==> config.mk <==
export PLATFORM = asap7
export DESIGN_NAME = serial_subtractor
export DESIGN_NICKNAME = d
export VERILOG_FILES = /design/src/rtl/serial_subtractor.sv
export SDC_FILE = /design/constraint.sdc
export NUM_CORES = 1
export LEC_CHECK = 0
export BUFFER_PORTS_ARGS = -buffer_cell BUFx2_ASAP7_75t_R
export CORE_UTILIZATION = 50
export CORNER = WC
export DETAILED_ROUTE_END_ITERATION = 12
export GPL_TIMING_DRIVEN = 0
export HOLD_SLACK_MARGIN = 10.0
export PLACE_DENSITY = 0.73
export SETUP_SLACK_MARGIN = 20.0
export SYNTH_ARGS = -nofsm -noshare
export SYNTH_HDL_FRONTEND = slang
export SYNTH_SLANG_ARGS = --single-unit
==> constraint.sdc <==
# times in ps, capacitances in fF
create_clock -name clk -period 410 [get_ports clk]
set_input_delay 0 -clock clk [delete_from_list [all_inputs] [get_ports clk]]
set_output_delay 0 -clock clk [all_outputs]
set_load 2 [all_outputs]
==> src/rtl/serial_subtractor.sv <==
`default_nettype none
// ============================================================================
// Module      : serial_subtractor
// Description : Multi-cycle ripple-borrow subtractor, d = a - b - bin.
//               Handles DIGIT bits per clock, LSB digit first, using a
//               start/busy/done handshake. Result is modulo 2^WIDTH and
//               bout flags unsigned underflow.
// Revision    : 1.0 - initial release
// ============================================================================
module serial_subtractor #(
  parameter int WIDTH = 8,
  parameter int DIGIT = 1
) (
  input  logic             clk,
  input  logic             rst,
  input  logic             start,
  input  logic [WIDTH-1:0] a,
  input  logic [WIDTH-1:0] b,
  input  logic             bin,
  output logic             busy,
  output logic             done,
  output logic [WIDTH-1:0] d,
  output logic             bout
);

  localparam int NDIG  = WIDTH / DIGIT;
  localparam int CNT_W = $clog2(NDIG + 1);

  localparam logic [0:0] S_IDLE = 1'b0;
  localparam logic [0:0] S_BUSY = 1'b1;

  localparam logic [CNT_W-1:0] LAST_CNT = CNT_W'(NDIG - 1);

  // A digit width that does not tile the operand cannot be processed cleanly.
  generate
    if ((WIDTH % DIGIT) != 0) begin : g_bad_digit
      $error("serial_subtractor: WIDTH must be a multiple of DIGIT");
    end
  endgenerate

  logic [0:0]       state_q,  state_d;
  logic [WIDTH-1:0] a_q,      a_d;
  logic [WIDTH-1:0] b_q,      b_d;
  logic             borrow_q, borrow_d;
  logic [CNT_W-1:0] cnt_q,    cnt_d;
  logic [WIDTH-1:0] d_q,      d_d;
  logic             bout_q,   bout_d;
  logic             done_q,   done_d;

  logic [DIGIT:0]   dig_diff;
  logic             last_digit;

  // Digit-slice subtraction; the extra top bit is the borrow into the next digit.
  always_comb begin
    dig_diff   = {1'b0, a_q[DIGIT-1:0]} - {1'b0, b_q[DIGIT-1:0]}
                 - {{DIGIT{1'b0}}, borrow_q};
    last_digit = (cnt_q == LAST_CNT);
  end

  // Next-state logic: IDLE accepts a request, BUSY runs until the last digit.
  always_comb begin
    state_d = state_q;
    case (state_q)
      S_IDLE:  if (start)      state_d = S_BUSY;
      S_BUSY:  if (last_digit) state_d = S_IDLE;
      default:                 state_d = S_IDLE;
    endcase
  end

  // Datapath next values: capture on accept, then one digit per BUSY cycle.
  always_comb begin
    a_d      = a_q;
    b_d      = b_q;
    borrow_d = borrow_q;
    cnt_d    = cnt_q;
    d_d      = d_q;
    bout_d   = bout_q;
    done_d   = 1'b0;
    if (state_q == S_IDLE) begin
      if (start) begin
        a_d      = a;
        b_d      = b;
        borrow_d = bin;
        cnt_d    = '0;
      end
    end else begin
      for (int i = 0; i < NDIG; i++) begin
        if (cnt_q == CNT_W'(i)) d_d[i*DIGIT +: DIGIT] = dig_diff[DIGIT-1:0];
      end
      borrow_d = dig_diff[DIGIT];
      a_d      = a_q >> DIGIT;
      b_d      = b_q >> DIGIT;
      if (last_digit) begin
        // Counter clears on completion so the next op starts from slot 0.
        cnt_d  = '0;
        bout_d = dig_diff[DIGIT];
        done_d = 1'b1;
      end else begin
        cnt_d  = cnt_q + CNT_W'(1);
      end
    end
  end

  // State and datapath registers; reset abandons any in-flight operation.
  always_ff @(posedge clk) begin
    if (rst) begin
      state_q  <= S_IDLE;
      a_q      <= '0;
      b_q      <= '0;
      borrow_q <= 1'b0;
      cnt_q    <= '0;
      d_q      <= '0;
      bout_q   <= 1'b0;
      done_q   <= 1'b0;
    end else begin
      state_q  <= state_d;
      a_q      <= a_d;
      b_q      <= b_d;
      borrow_q <= borrow_d;
      cnt_q    <= cnt_d;
      d_q      <= d_d;
      bout_q   <= bout_d;
      done_q   <= done_d;
    end
  end

  // Output decode: busy follows the state, the rest come straight from flops.
  always_comb begin
    busy = (state_q == S_BUSY);
    done = done_q;
    d    = d_q;
    bout = bout_q;
  end

endmodule
`default_nettype wire

### Word level (Yosys, flattened, before mapping)

Index checks and enable logic that the tools add are counted.

| word-level totals | value |
|---|---|
| flip-flop bits (word level) | 32 |
| bits of input ports | 20 |
| output and inout port bits | 11 |
| word-level logic and storage cells | 53 |

| cells by class | value |
|---|---|
| add/sub/neg operators | 3 |
| eq/ne operators | 7 |
| mux-type cells | 13 |
| bitwise operators | 1 |
| reduce and logical (&&, ||, !) cells | 12 |

Operators by type and width:

| operator | number |
|---|---|
| 2-to-1 mux 7 bit | 4 |
| equality test 4 x 3 -> 1 bit (second input constant) | 4 |
| AND reduction 2 bit | 8 |
| 2-to-1 mux 4 bit | 3 |
| equality test 4 x 2 -> 1 bit (second input constant) | 2 |
| 2-to-1 mux 1 bit | 5 |
| adder 4 x 1 -> 4 bit (second input constant) | 1 |
| equality test 4 x 1 -> 1 bit (second input constant) | 1 |
| zero test 4 bit | 1 |
| OR reduction 2 bit | 2 |
| one-hot mux 1 bit (2 select lines) | 1 |
| nonzero test 2 bit | 1 |
| subtractor 1 x 1 -> 2 bit | 1 |
| subtractor 2 x 1 -> 2 bit | 1 |
| NOT 1 bit | 1 |

### Longest topological paths before layout

Gate-level depths: netlist (run 1).

| depth | value |
|---|---|
| depth after elaboration | 3 |
| gate-level depth with buffers | 5 |
| depth with buffers taken out | 5 |

### Worst setup path after synthesis (run 1)

No wires, ideal clock.

| timing | value |
|---|---|
| path kind | register -> register |
| start point | register b_q[0] |
| end point | register d_q[6] (netlist: d[6]) |
| data arrival time | 300.0 ps |
| setup slack | 99.1 ps |
| cell stages (with the launch flop) | 6 |
| path buffers | 0 |
| period minus slack after synthesis | 310.9 ps |
| cells stage by stage | DFFHQNx1 -> INVx1 -> FAx1 -> INVx1 -> AND3x1 -> AOI221x1 |

| on the way | value |
|---|---|
| longest elaborated chain between the ends | 2 |

RTL lines:

| what | line | source |
|---|---|---|
| start: declaration | 43 | `logic [WIDTH-1:0] b_q, b_d;` |
| start signal: assignment | 109 | `b_q <= '0;` |
| start signal: assignment | 118 | `b_q <= b_d;` |
| subtractor 1 x 1 -> 2 bit | 55 | `dig_diff = {1'b0, a_q[DIGIT-1:0]} - {1'b0, b_q[DIGIT-1:0]}` |
| subtractor 2 x 1 -> 2 bit | 56 | `- {{DIGIT{1'b0}}, borrow_q};` |
| via dig_diff[0] | 50 | `logic [DIGIT:0] dig_diff;` |
| end signal: assignment | 112 | `d_q <= '0;` |
| end signal: assignment | 121 | `d_q <= d_d;` |
| end: declaration | 46 | `logic [WIDTH-1:0] d_q, d_d;` |

The timed path passes the listed nets, and every way through them passes these cells.
A chain may end at the register's enable or synchronous reset.

### Worst setup path after layout (run 1)

Ends and elaborated chain as after synthesis.

==> out/results.txt, run 1 <==
status - completed
GRT Total Usage - 7.83%
largest net degree at the start of global routing - 11
Root Buffer Master - BUFx2
share of layout cells above drive strength 1 - 50.2%
CTS buffer count - 5
Yosys Warn Count - 1
sw power - 40.1 uW
WL/cell - 1.52 um
die width - 8.82 um
f_max - 2.91 GHz
Critical Path Source Type - register
NumNets Final - 276
P per Cell Area - 4660 mW/mm^2
CTS tree - done
Syn Area/Cell - 0.143 sq um
synth unique cells - 25
Final Hold Fails - 0
CTS H-tree lvls - 2
first-pass GRT wire length - 786 um
deepest clock path buffer count - 2
Internal - 105 uW
post-synth design cell area - 23.3 sq um
Hold WS - 16.5 ps
DRT Pass-1 Iters - 2
Comb pwr share - 23.9%
DP Area - 26.8 sq um
Net Count, Synth - 184
power share of the clock group - 21.4%
Worst-Skew Late Latency - 74 ps
# IOs - 31
Req. time, crit path - 480 ps
CP Max Fanout - 3
die area - 77.8 sq um
Max-Cap Viols - 0
Post-CTS Setup Bufs - 0
vias in the first global route - 1,853
sequential-to-total area share from yosys stat - 40.1%
RSZ-0062 raised after global routing - no
die height - 8.82 um
Syn Inst Count - 163
CTS clk-pin slew, worst paths - 42 ps
Max VDD drop - 0.00126 V
Sequential Power Share - 54.7%
DP Wirelength - 304 um
Ant. Diodes - 0
Layout Cell Area excl Fill - 31.2 sq um
Initial Util - 53.2%
residual DRC count - 0
gr ovfl total - 0
worst hold path type - in -> reg
min cycle time layout - 344 ps
CTS resizes - 0
gpl congestion - 0.506
Setup TNS - 0 ps
P&R area growth vs syn - 34.2%
fill count - 227
max-slew violation count - 0
synthesized flop and latch total - 32
CTS sink count - 32
relative slew slack - 69.1%
CP Capture Type - register
final antenna-violating net count - 0
Core Area - 43.7 sq um
Vias - 1,848
Worst Tran Pin Value - 98.8 ps
period utilization - 83.8%
Setup Skew - 6.69 ps
PortBufs - 29
Row Count - 24
number of vias per cell - 6.14
DRT iter0 DRCs - 29
LEAKAGE - 332 nW
ys async rst share - 0%
ys flop type - DFFHQNx1
# setup viols final - 0
Switching Share - 27.5%
DRT Wirelength - 459 um
critical path class - reg -> reg
post-layout util - 71.4%
Data arrival, critical path - 414 ps
==> cell usage in the layout (no fill, tap or decap) <==
cell,instances
AND2x2,1
AND3x1,6
AND4x1,1
AND5x1,1
AO21x1,2
AOI211x1,16
AOI21x1,3
AOI221x1,8
BUFx2,100
BUFx3,5
BUFx6f,1
DFFHQNx1,32
FAx1,1
INVx1,18
INVx2,1
NAND2x1,20
NOR2x1,5
NOR3x1,1
OA211x2,16
OA21x2,1
OR2x2,1
OR3x1,4
OR4x1,4
OR5x1,4
XOR2x2,1
==> power by group through the flow <==
stage | combinational (mW) | clock, mW | sequential [mW]
after global routing | 0.0364 | 0.0340 | 0.0797
after floorplan | 0.0210 | 0 | 0.0821
after global placement | 0.0260 | 0 | 0.0824
after CTS | 0.0343 | 0.0316 | 0.0795
final | 0.0348 | 0.0311 | 0.0795
after detailed placement | 0.0263 | 0 | 0.0825
==> state kept, by name, indices dropped and copies added, names as in the netlist <==
name	flops
bout	1
a_q	8
d	8
done	1
b_q	8
cnt_q	4
busy	1
borrow_q	1
==> worst max-delay path, stage by stage (launching register included) <==
cell      delay, ps
DFFHQNx1         89
INVx1            30
FAx1             96
INVx1            42
AND3x1           53
AOI221x1         32
==> Yosys cell counts, types with 2 or more instances <==
library cell | n | area, sq um
NAND2x1 | 20 | 1.75
OR4x1 | 4 | 0.408
AOI21x1 | 3 | 0.350
BUFx2 | 10 | 0.729
AND3x1 | 6 | 0.525
OA211x2 | 16 | 1.87
INVx1 | 18 | 0.787
BUFx3 | 5 | 0.437
AOI221x1 | 8 | 1.63
AO21x1 | 2 | 0.175
AOI211x1 | 16 | 2.80
OR5x1 | 4 | 0.467
DFFHQNx1 | 32 | 9.33
OR3x1 | 4 | 0.350
NOR2x1 | 5 | 0.437
==> worst paths after layout <==
kind | depth (start not counted) | to | from | slack [ps]
max | 5 | d[6] | b_q[0] | 66
min | 4 | d[7] | rst | 16
max reg2reg | 5 | d[6] | b_q[0] | 66
min reg2reg | 1 | b_q[5] | b_q[6] | 81
==> per-layer routing <==
metal / global-route usage [%] / vias to the layer above / wire (um)
M2: 16.2 / 978 / 170
M6: 0 / 0 / 0
M4: 2.87 / 24 / 35
M7: 0 / - / 0
M5: 3.12 / 0 / 20
M1: - / 762 / -
M3: 15.9 / 84 / 233
==> per-stage QoR <==
step	power [mW]	std cells	worst slack [ps]
4_1_cts	0.145	300	65.8
5_1_grt	0.150	301	48.6
3_5_place_dp	0.109	240	71.7
3_3_place_gp	0.108	240	72.8
6_report	0.145	301	66.2
2_1_floorplan	0.103	163	99.1
==> area by class of cell <==
cell class,count,area [sq um],area share (%)
multi-input combinational,96,11.8,37.7
sequential,32,9.33,29.9
timing repair buffer,85,6.20,19.8
tap,48,1.40,4.48
buffer,16,1.31,4.20
inverter,19,0.846,2.71
clock buffer,5,0.365,1.17
==> repair_timing <==
action	in CTS	in global routing
hold endpoints to repair	26	2
endpoints found under the setup margin	0	0
hold buffers	55	1
==> cells by family after synthesis <==
logic type,synth area share [%]
flip-flops,40.1
AO/OA/AOI/OAI,29.8
adder cells (fa/ha/maj),0.877
buffers and inverters,9.27
XOR/XNOR,0.689
AND/OR/NAND/NOR,19.3
Note: power is estimated with default switching activity, not from simulation.
==> run 2: changes to the inputs <==
- PLACE_DENSITY: 0.73 -> 0.75
- clock period: 410 -> 290 ps (I/O delays scaled with it)
==> run 2 against run 1 <==
The flow now finishes with violations (negative setup slack); cell area grew 3.8%; non-clock buffer count fell by 1; sequential share of layout area is 1.1 points lower; die area unchanged; sequential power is 41% higher; clock skew decreased by 0.26 ps; worst hold slack got worse by 2.0 ps; fmax is 6.4% higher; register-to-register slack worse by 99 ps; routed wire length rose by 7.2%; global-route usage increased by 0.21 points; first-iteration DRC count down 6.9%; critical path type unchanged; critical endpoint is now d[1]; largest cell class unchanged.
==> out/results.txt, run 2 (synthesis results as in run 1) <==
fill count - 219 (-3.5%)
Max VDD drop - 0.00197 V (+56%)
# IOs - 31 (unchanged)
period utilization - 111% (+28 points)
CTS clk-pin slew, worst paths - 46 ps (+3 ps)
gr ovfl total - 0 (unchanged)
Comb pwr share - 23.8% (about the same)
Initial Util - 53.2% (unchanged)
NumNets Final - 275 (-0.36%)
min cycle time layout - 323 ps (-20.8 ps)
largest net degree at the start of global routing - 11 (unchanged)
Row Count - 24 (unchanged)
Core Area - 43.7 sq um (unchanged)
final worst slack - -33.0 ps (-99.2 ps)
Data arrival, critical path - 392 ps (-21 ps)
Vias - 1,938 (+4.9%)
vias in the first global route - 1,910 (+3.1%)
Sequential Power Share - 50.3% (-4.4 points)
LEAKAGE - 368 nW (+11%)
GRT Total Usage - 8.05% (+0.21 points)
Ant. Diodes - 0 (unchanged)
Setup TNS - -213 ps (-213 ps)
share of layout cells above drive strength 1 - 51.8% (+1.6 points)
deepest clock path buffer count - 2 (unchanged)
status - finished, violations left
Internal - 161 uW (+54%)
violated checks - negative setup slack
max-slew violation count - 0 (unchanged)
final antenna-violating net count - 0 (unchanged)
number of vias per cell - 6.40 (+4.2%)
die height - 8.82 um (unchanged)
Worst Tran Pin Value - 92.0 ps (-6.81 ps)
DRT iter0 DRCs - 27 (-6.9%)
PortBufs - 29 (unchanged)
worst hold path type - in -> reg
die area - 77.8 sq um (unchanged)
P per Cell Area - 6890 mW/mm^2 (+48%)
DRT Pass-1 Iters - 3 (+1)
Hold WS - 14.5 ps (-1.96 ps)
Root Buffer Master - BUFx2
CP Max Fanout - 3 (unchanged)
Most common cell on crit path - INVx1
P&R area growth vs syn - 39.3%
residual DRC count - 0 (unchanged)
f_max - 3.10 GHz (+6.4%)
Req. time, crit path - 359 ps (-120 ps)
relative slew slack - 71.3% (+2.1 points)
CP top delay family - flip-flops
Worst-Skew Late Latency - 76 ps (+3 ps)
CP bufs+invs - 2 (unchanged)
most common cell after layout, fill and taps aside - BUFx2
Worst path slowest cell - DFFHQNx1
most frequent cells in the layout - BUFx2, DFFHQNx1, NAND2x1
Final Hold Fails - 0 (unchanged)
Setup Skew - 6.43 ps (-0.257 ps)
CTS H-tree lvls - 2 (unchanged)
DP Wirelength - 316 um (+4.0%)
gpl congestion - 0.505 (-0.20%)
sw power - 61.6 uW (+54%)
power share of the clock group - 25.9% (+4.5 points)
register area - 9.33 sq um (unchanged)
critical path class - reg -> reg
DRT Wirelength - 492 um (+7.2%)
first-pass GRT wire length - 805 um (+2.4%)
Switching Share - 27.6% (+0.040 points)
Worst path max stage delay - 89 ps (-7 ps)
# setup viols final - 9 (+9)
die width - 8.82 um (unchanged)
CP Cell Sequence - INVx1 -> FAx1 -> INVx1 -> AND3x1 -> AOI221x1
CTS tree - done
WL/cell - 1.62 um (+6.5%)
CTS sink count - 32 (unchanged)
CP Capture Type - register
CTS buffer count - 5 (unchanged)
Critical Path Source Type - register
multi-input logic area - 11.8 sq um (+0.12%)
RSZ-0062 raised after global routing - yes
Max-Cap Viols - 0 (unchanged)
## run 2: cell types whose count changed in the layout (fill, tap and decap cells not counted)
cell and delta:
AND3x1 -1, INVx1 -2, INVx2 +1, INVx6 +1, BUFx2 -7, BUFx4f +2, BUFx12f +3, BUFx6f +4
AND3x2 +1
## run 2: power by group through the flow
stage | Combinational, mW | Sequential, mW | Clock (mW)
2_1_floorplan | 0.0298 | 0.116 | 0
3_3_place_gp | 0.0368 | 0.116 | 0
3_5_place_dp | 0.0376 | 0.117 | 0
4_1_cts | 0.0501 | 0.112 | 0.0573
5_1_grt | 0.0554 | 0.113 | 0.0606
6_report | 0.0532 | 0.112 | 0.0577
## run 2: through the flow
stage | cells | worst slack (ps) | utilization (%) | cell area (sq um) | power, mW
final | 303 | -33.0 | 74.1 | 32.4 | 0.223
after global routing | 303 | -44.3 | 74.1 | 32.4 | 0.229
after floorplan | 163 | -18.7 | - | 23.3 | 0.146
after CTS | 298 | -33.1 | 72.1 | 31.5 | 0.220
after global placement | 240 | -43.1 | 61.3 | 26.8 | 0.153
after detailed placement | 240 | -47.4 | 61.3 | 26.8 | 0.154
## run 2: routing by layer
layer	track usage, %	wire, um	up-vias
M1	-	-	763
M2	16.1	189	1045
M3	16.8	247	101
M4	2.77	33	29
M5	3.23	22	0
M6	0	0	0
M7	0	0	-
## run 2: final cells by class
class	instances	area share [%]
Multi-Input combinational cell	96	36.4
Clock buffer	8	1.93
Buffer	15	5.94
Inverter	19	2.88
Sequential cell	32	28.8
Timing Repair Buffer	85	19.8
Tap cell	48	4.32
## run 2: worst reg2reg max path: stages, from the launching register on
cell and delay, ps:
DFFHQNx1 89, INVx1 26, FAx1 83, INVx1 37, AND3x1 51, AOI221x1 30
## run 2: path summary, 6_finish.rpt
check,cells past startpoint,start,end,slack (ps)
min reg2reg,1,b_q[6],b_q[5],79
min,4,rst,d[4],14
max,5,borrow_q,d[1],-33
max reg2reg,5,borrow_q,d[1],-33
## run 2: what timing repair did
action	CTS	global route
gates resized for setup	20	13
pin swaps	2	7
endpoints found under the setup margin	31	27
endpoints found under the hold margin	26	0
setup buffers	11	6
hold buffers	38	0
gates cloned	1	0
==> run 3: changes to the inputs <==
- PLACE_DENSITY: 0.75 -> not set
- PLACE_DENSITY_LB_ADDON: not set -> 0.2
==> run 3 against run 2 <==
The run still ends with negative setup slack unresolved; sequential power about the same; worst hold slack worse by 0.53 ps; via count down 1.3%; clock skew up 1.3 ps; combinational power up 4.9%; clock power up 5.2%; sequential share of layout area down 0.47 points; clock-buffer cell count down 1; first-iteration DRC count down 7.4%; global-route usage down 0.30 points; register-to-register slack about the same; largest cell class unchanged.
==> out/results.txt, run 3 (synthesis results as in run 1) <==
residual DRC count - 0 (unchanged)
violated checks - negative setup slack
Max-Cap Viols - 0 (unchanged)
Max VDD drop - 0.00183 V (-7.2%)
Initial Util - 53.2% (unchanged)
Root Buffer Master - BUFx2
die height - 8.82 um (unchanged)
number of vias per cell - 6.33 (-1.0%)
most common cell after layout, fill and taps aside - BUFx2
Switching Share - 26.8% (-0.78 points)
Worst Tran Pin Value - 91.0 ps (-0.958 ps)
Sequential Power Share - 49.2% (-1.1 points)
DP Wirelength - 313 um (-0.73%)
CTS sink count - 32 (unchanged)
NumNets Final - 275 (unchanged)
relative slew slack - 71.6% (+0.30 points)
status - finished, violations left
critical path class - reg -> reg
Layout Cell Area excl Fill - 33.0 sq um (+1.7%)
RSZ-0062 raised after global routing - yes
CTS clk-pin slew, worst paths - 46 ps (about the same)
Internal - 167 uW (+3.7%)
first-pass GRT wire length - 773 um (-4.0%)
Setup TNS - -207 ps (+5.77 ps)
P per Cell Area - 6950 mW/mm^2 (+0.90%)
Core Area - 43.7 sq um (unchanged)
Ant. Diodes - 0 (unchanged)
worst hold path type - in -> reg
largest net degree at the start of global routing - 11 (unchanged)
Data arrival, critical path - 392 ps (about the same)
P&R area growth vs syn - 41.7%
CP Capture Type - register
GRT Total Usage - 7.75% (-0.30 points)
CP Max Fanout - 3 (unchanged)
DRT iter0 DRCs - 25 (-7.4%)
Row Count - 24 (unchanged)
Comb pwr share - 24.3% (+0.5 points)
max-slew violation count - 0 (unchanged)
deepest clock path buffer count - 2 (unchanged)
R2R depth - 5 (unchanged)
# IOs - 31 (unchanged)
share of layout cells above drive strength 1 - 52.0% (+0.20 points)
CTS buffer count - 5 (unchanged)
DRT Wirelength - 495 um (+0.61%)
gpl congestion - 0.506 (+0.18%)
gr ovfl total - 0 (unchanged)
Setup Skew - 7.71 ps (+1.27 ps)
CTS tree - done
LEAKAGE - 382 nW (+3.9%)
f_max - 3.10 GHz (+0.23%)
CTS H-tree lvls - 2 (unchanged)
Vias - 1,912 (-1.3%)
min cycle time layout - 322 ps (-0.755 ps)
vias in the first global route - 1,882 (-1.5%)
WL/cell - 1.64 um (+0.94%)
most frequent cells in the layout - BUFx2, DFFHQNx1, NAND2x1
final worst slack - -32.2 ps (+0.755 ps)
power share of the clock group - 26.5% (+0.6 points)
die width - 8.82 um (unchanged)
DP Area - 26.8 sq um (unchanged)
Pwr Total - 229 uW (+2.6%)
post-layout util - 75.4% (+1.2 points)
Final Hold Fails - 0 (unchanged)
sw power - 61.4 uW (-0.33%)
Setup WS pre-CTS - -47.4 ps (+0.0377 ps)
PortBufs - 29 (unchanged)
final antenna-violating net count - 0 (unchanged)
# setup viols final - 9 (unchanged)
Req. time, crit path - 360 ps (about the same)
die area - 77.8 sq um (unchanged)
Worst-Skew Late Latency - 76 ps (about the same)
hold depth - 4 (unchanged)
Critical Path Source Type - register
DRT Pass-1 Iters - 4 (+1)
period utilization - 111% (-0.26 points)
[run 3: layout make-up]
class,count,area (sq um)
buffer,15,2.10
clock buffer,7,0.642
fill,209,10.8
inverter,19,0.948
multi-input combinational,96,11.8
sequential,32,9.33
tap,48,1.40
timing repair buffer,85,6.71
[run 3: path summary, 6_finish.rpt]
kind	to	slack, ps	startpoint
max reg2reg	d[1]	-32	borrow_q
min	d[0]	14	rst
max	d[1]	-32	borrow_q
min reg2reg	b_q[5]	81	b_q[6]
[run 3: what timing repair did]
action	4_1_cts	5_1_grt
resized for setup	25	15
cloned	1	4
pin swaps	5	21
hold buffers	38	0
endpoints found under the hold margin	27	0
setup buffers	7	6
setup endpoints to repair	30	28
[run 3: metal layers]
layer | routed length [um] | vias to the layer above | track usage, %
M7 | 0 | - | 0
M6 | 0 | 0 | 0
M5 | 26 | 0 | 3.67
M4 | 44 | 27 | 2.93
M3 | 247 | 100 | 16.1
M2 | 177 | 1023 | 15.0
M1 | - | 762 | -
[run 3: power groups by stage]
stage	registers, mW	clock network, mW	logic (mW)
2_1_floorplan	0.116	0	0.0298
3_3_place_gp	0.116	0	0.0368
3_5_place_dp	0.117	0	0.0375
4_1_cts	0.112	0.0607	0.0486
5_1_grt	0.113	0.0639	0.0579
6_report	0.113	0.0607	0.0558
[run 3: through the flow]
| step | hold WS (ps) | cells |
|---|---|---|
| floorplan | 19.3 | 163 |
| global placement | 49.6 | 240 |
| detailed placement | 50.0 | 240 |
| CTS | 10.8 | 292 |
| global route | 11.8 | 302 |
| finish | 14.0 | 302 |
[run 3: critical path: stages (launching register included)]
cell and delay [ps]:
DFFHQNx1 94, INVx2 22, FAx1 81, INVx1 38
AND3x1 52, AOI221x1 29
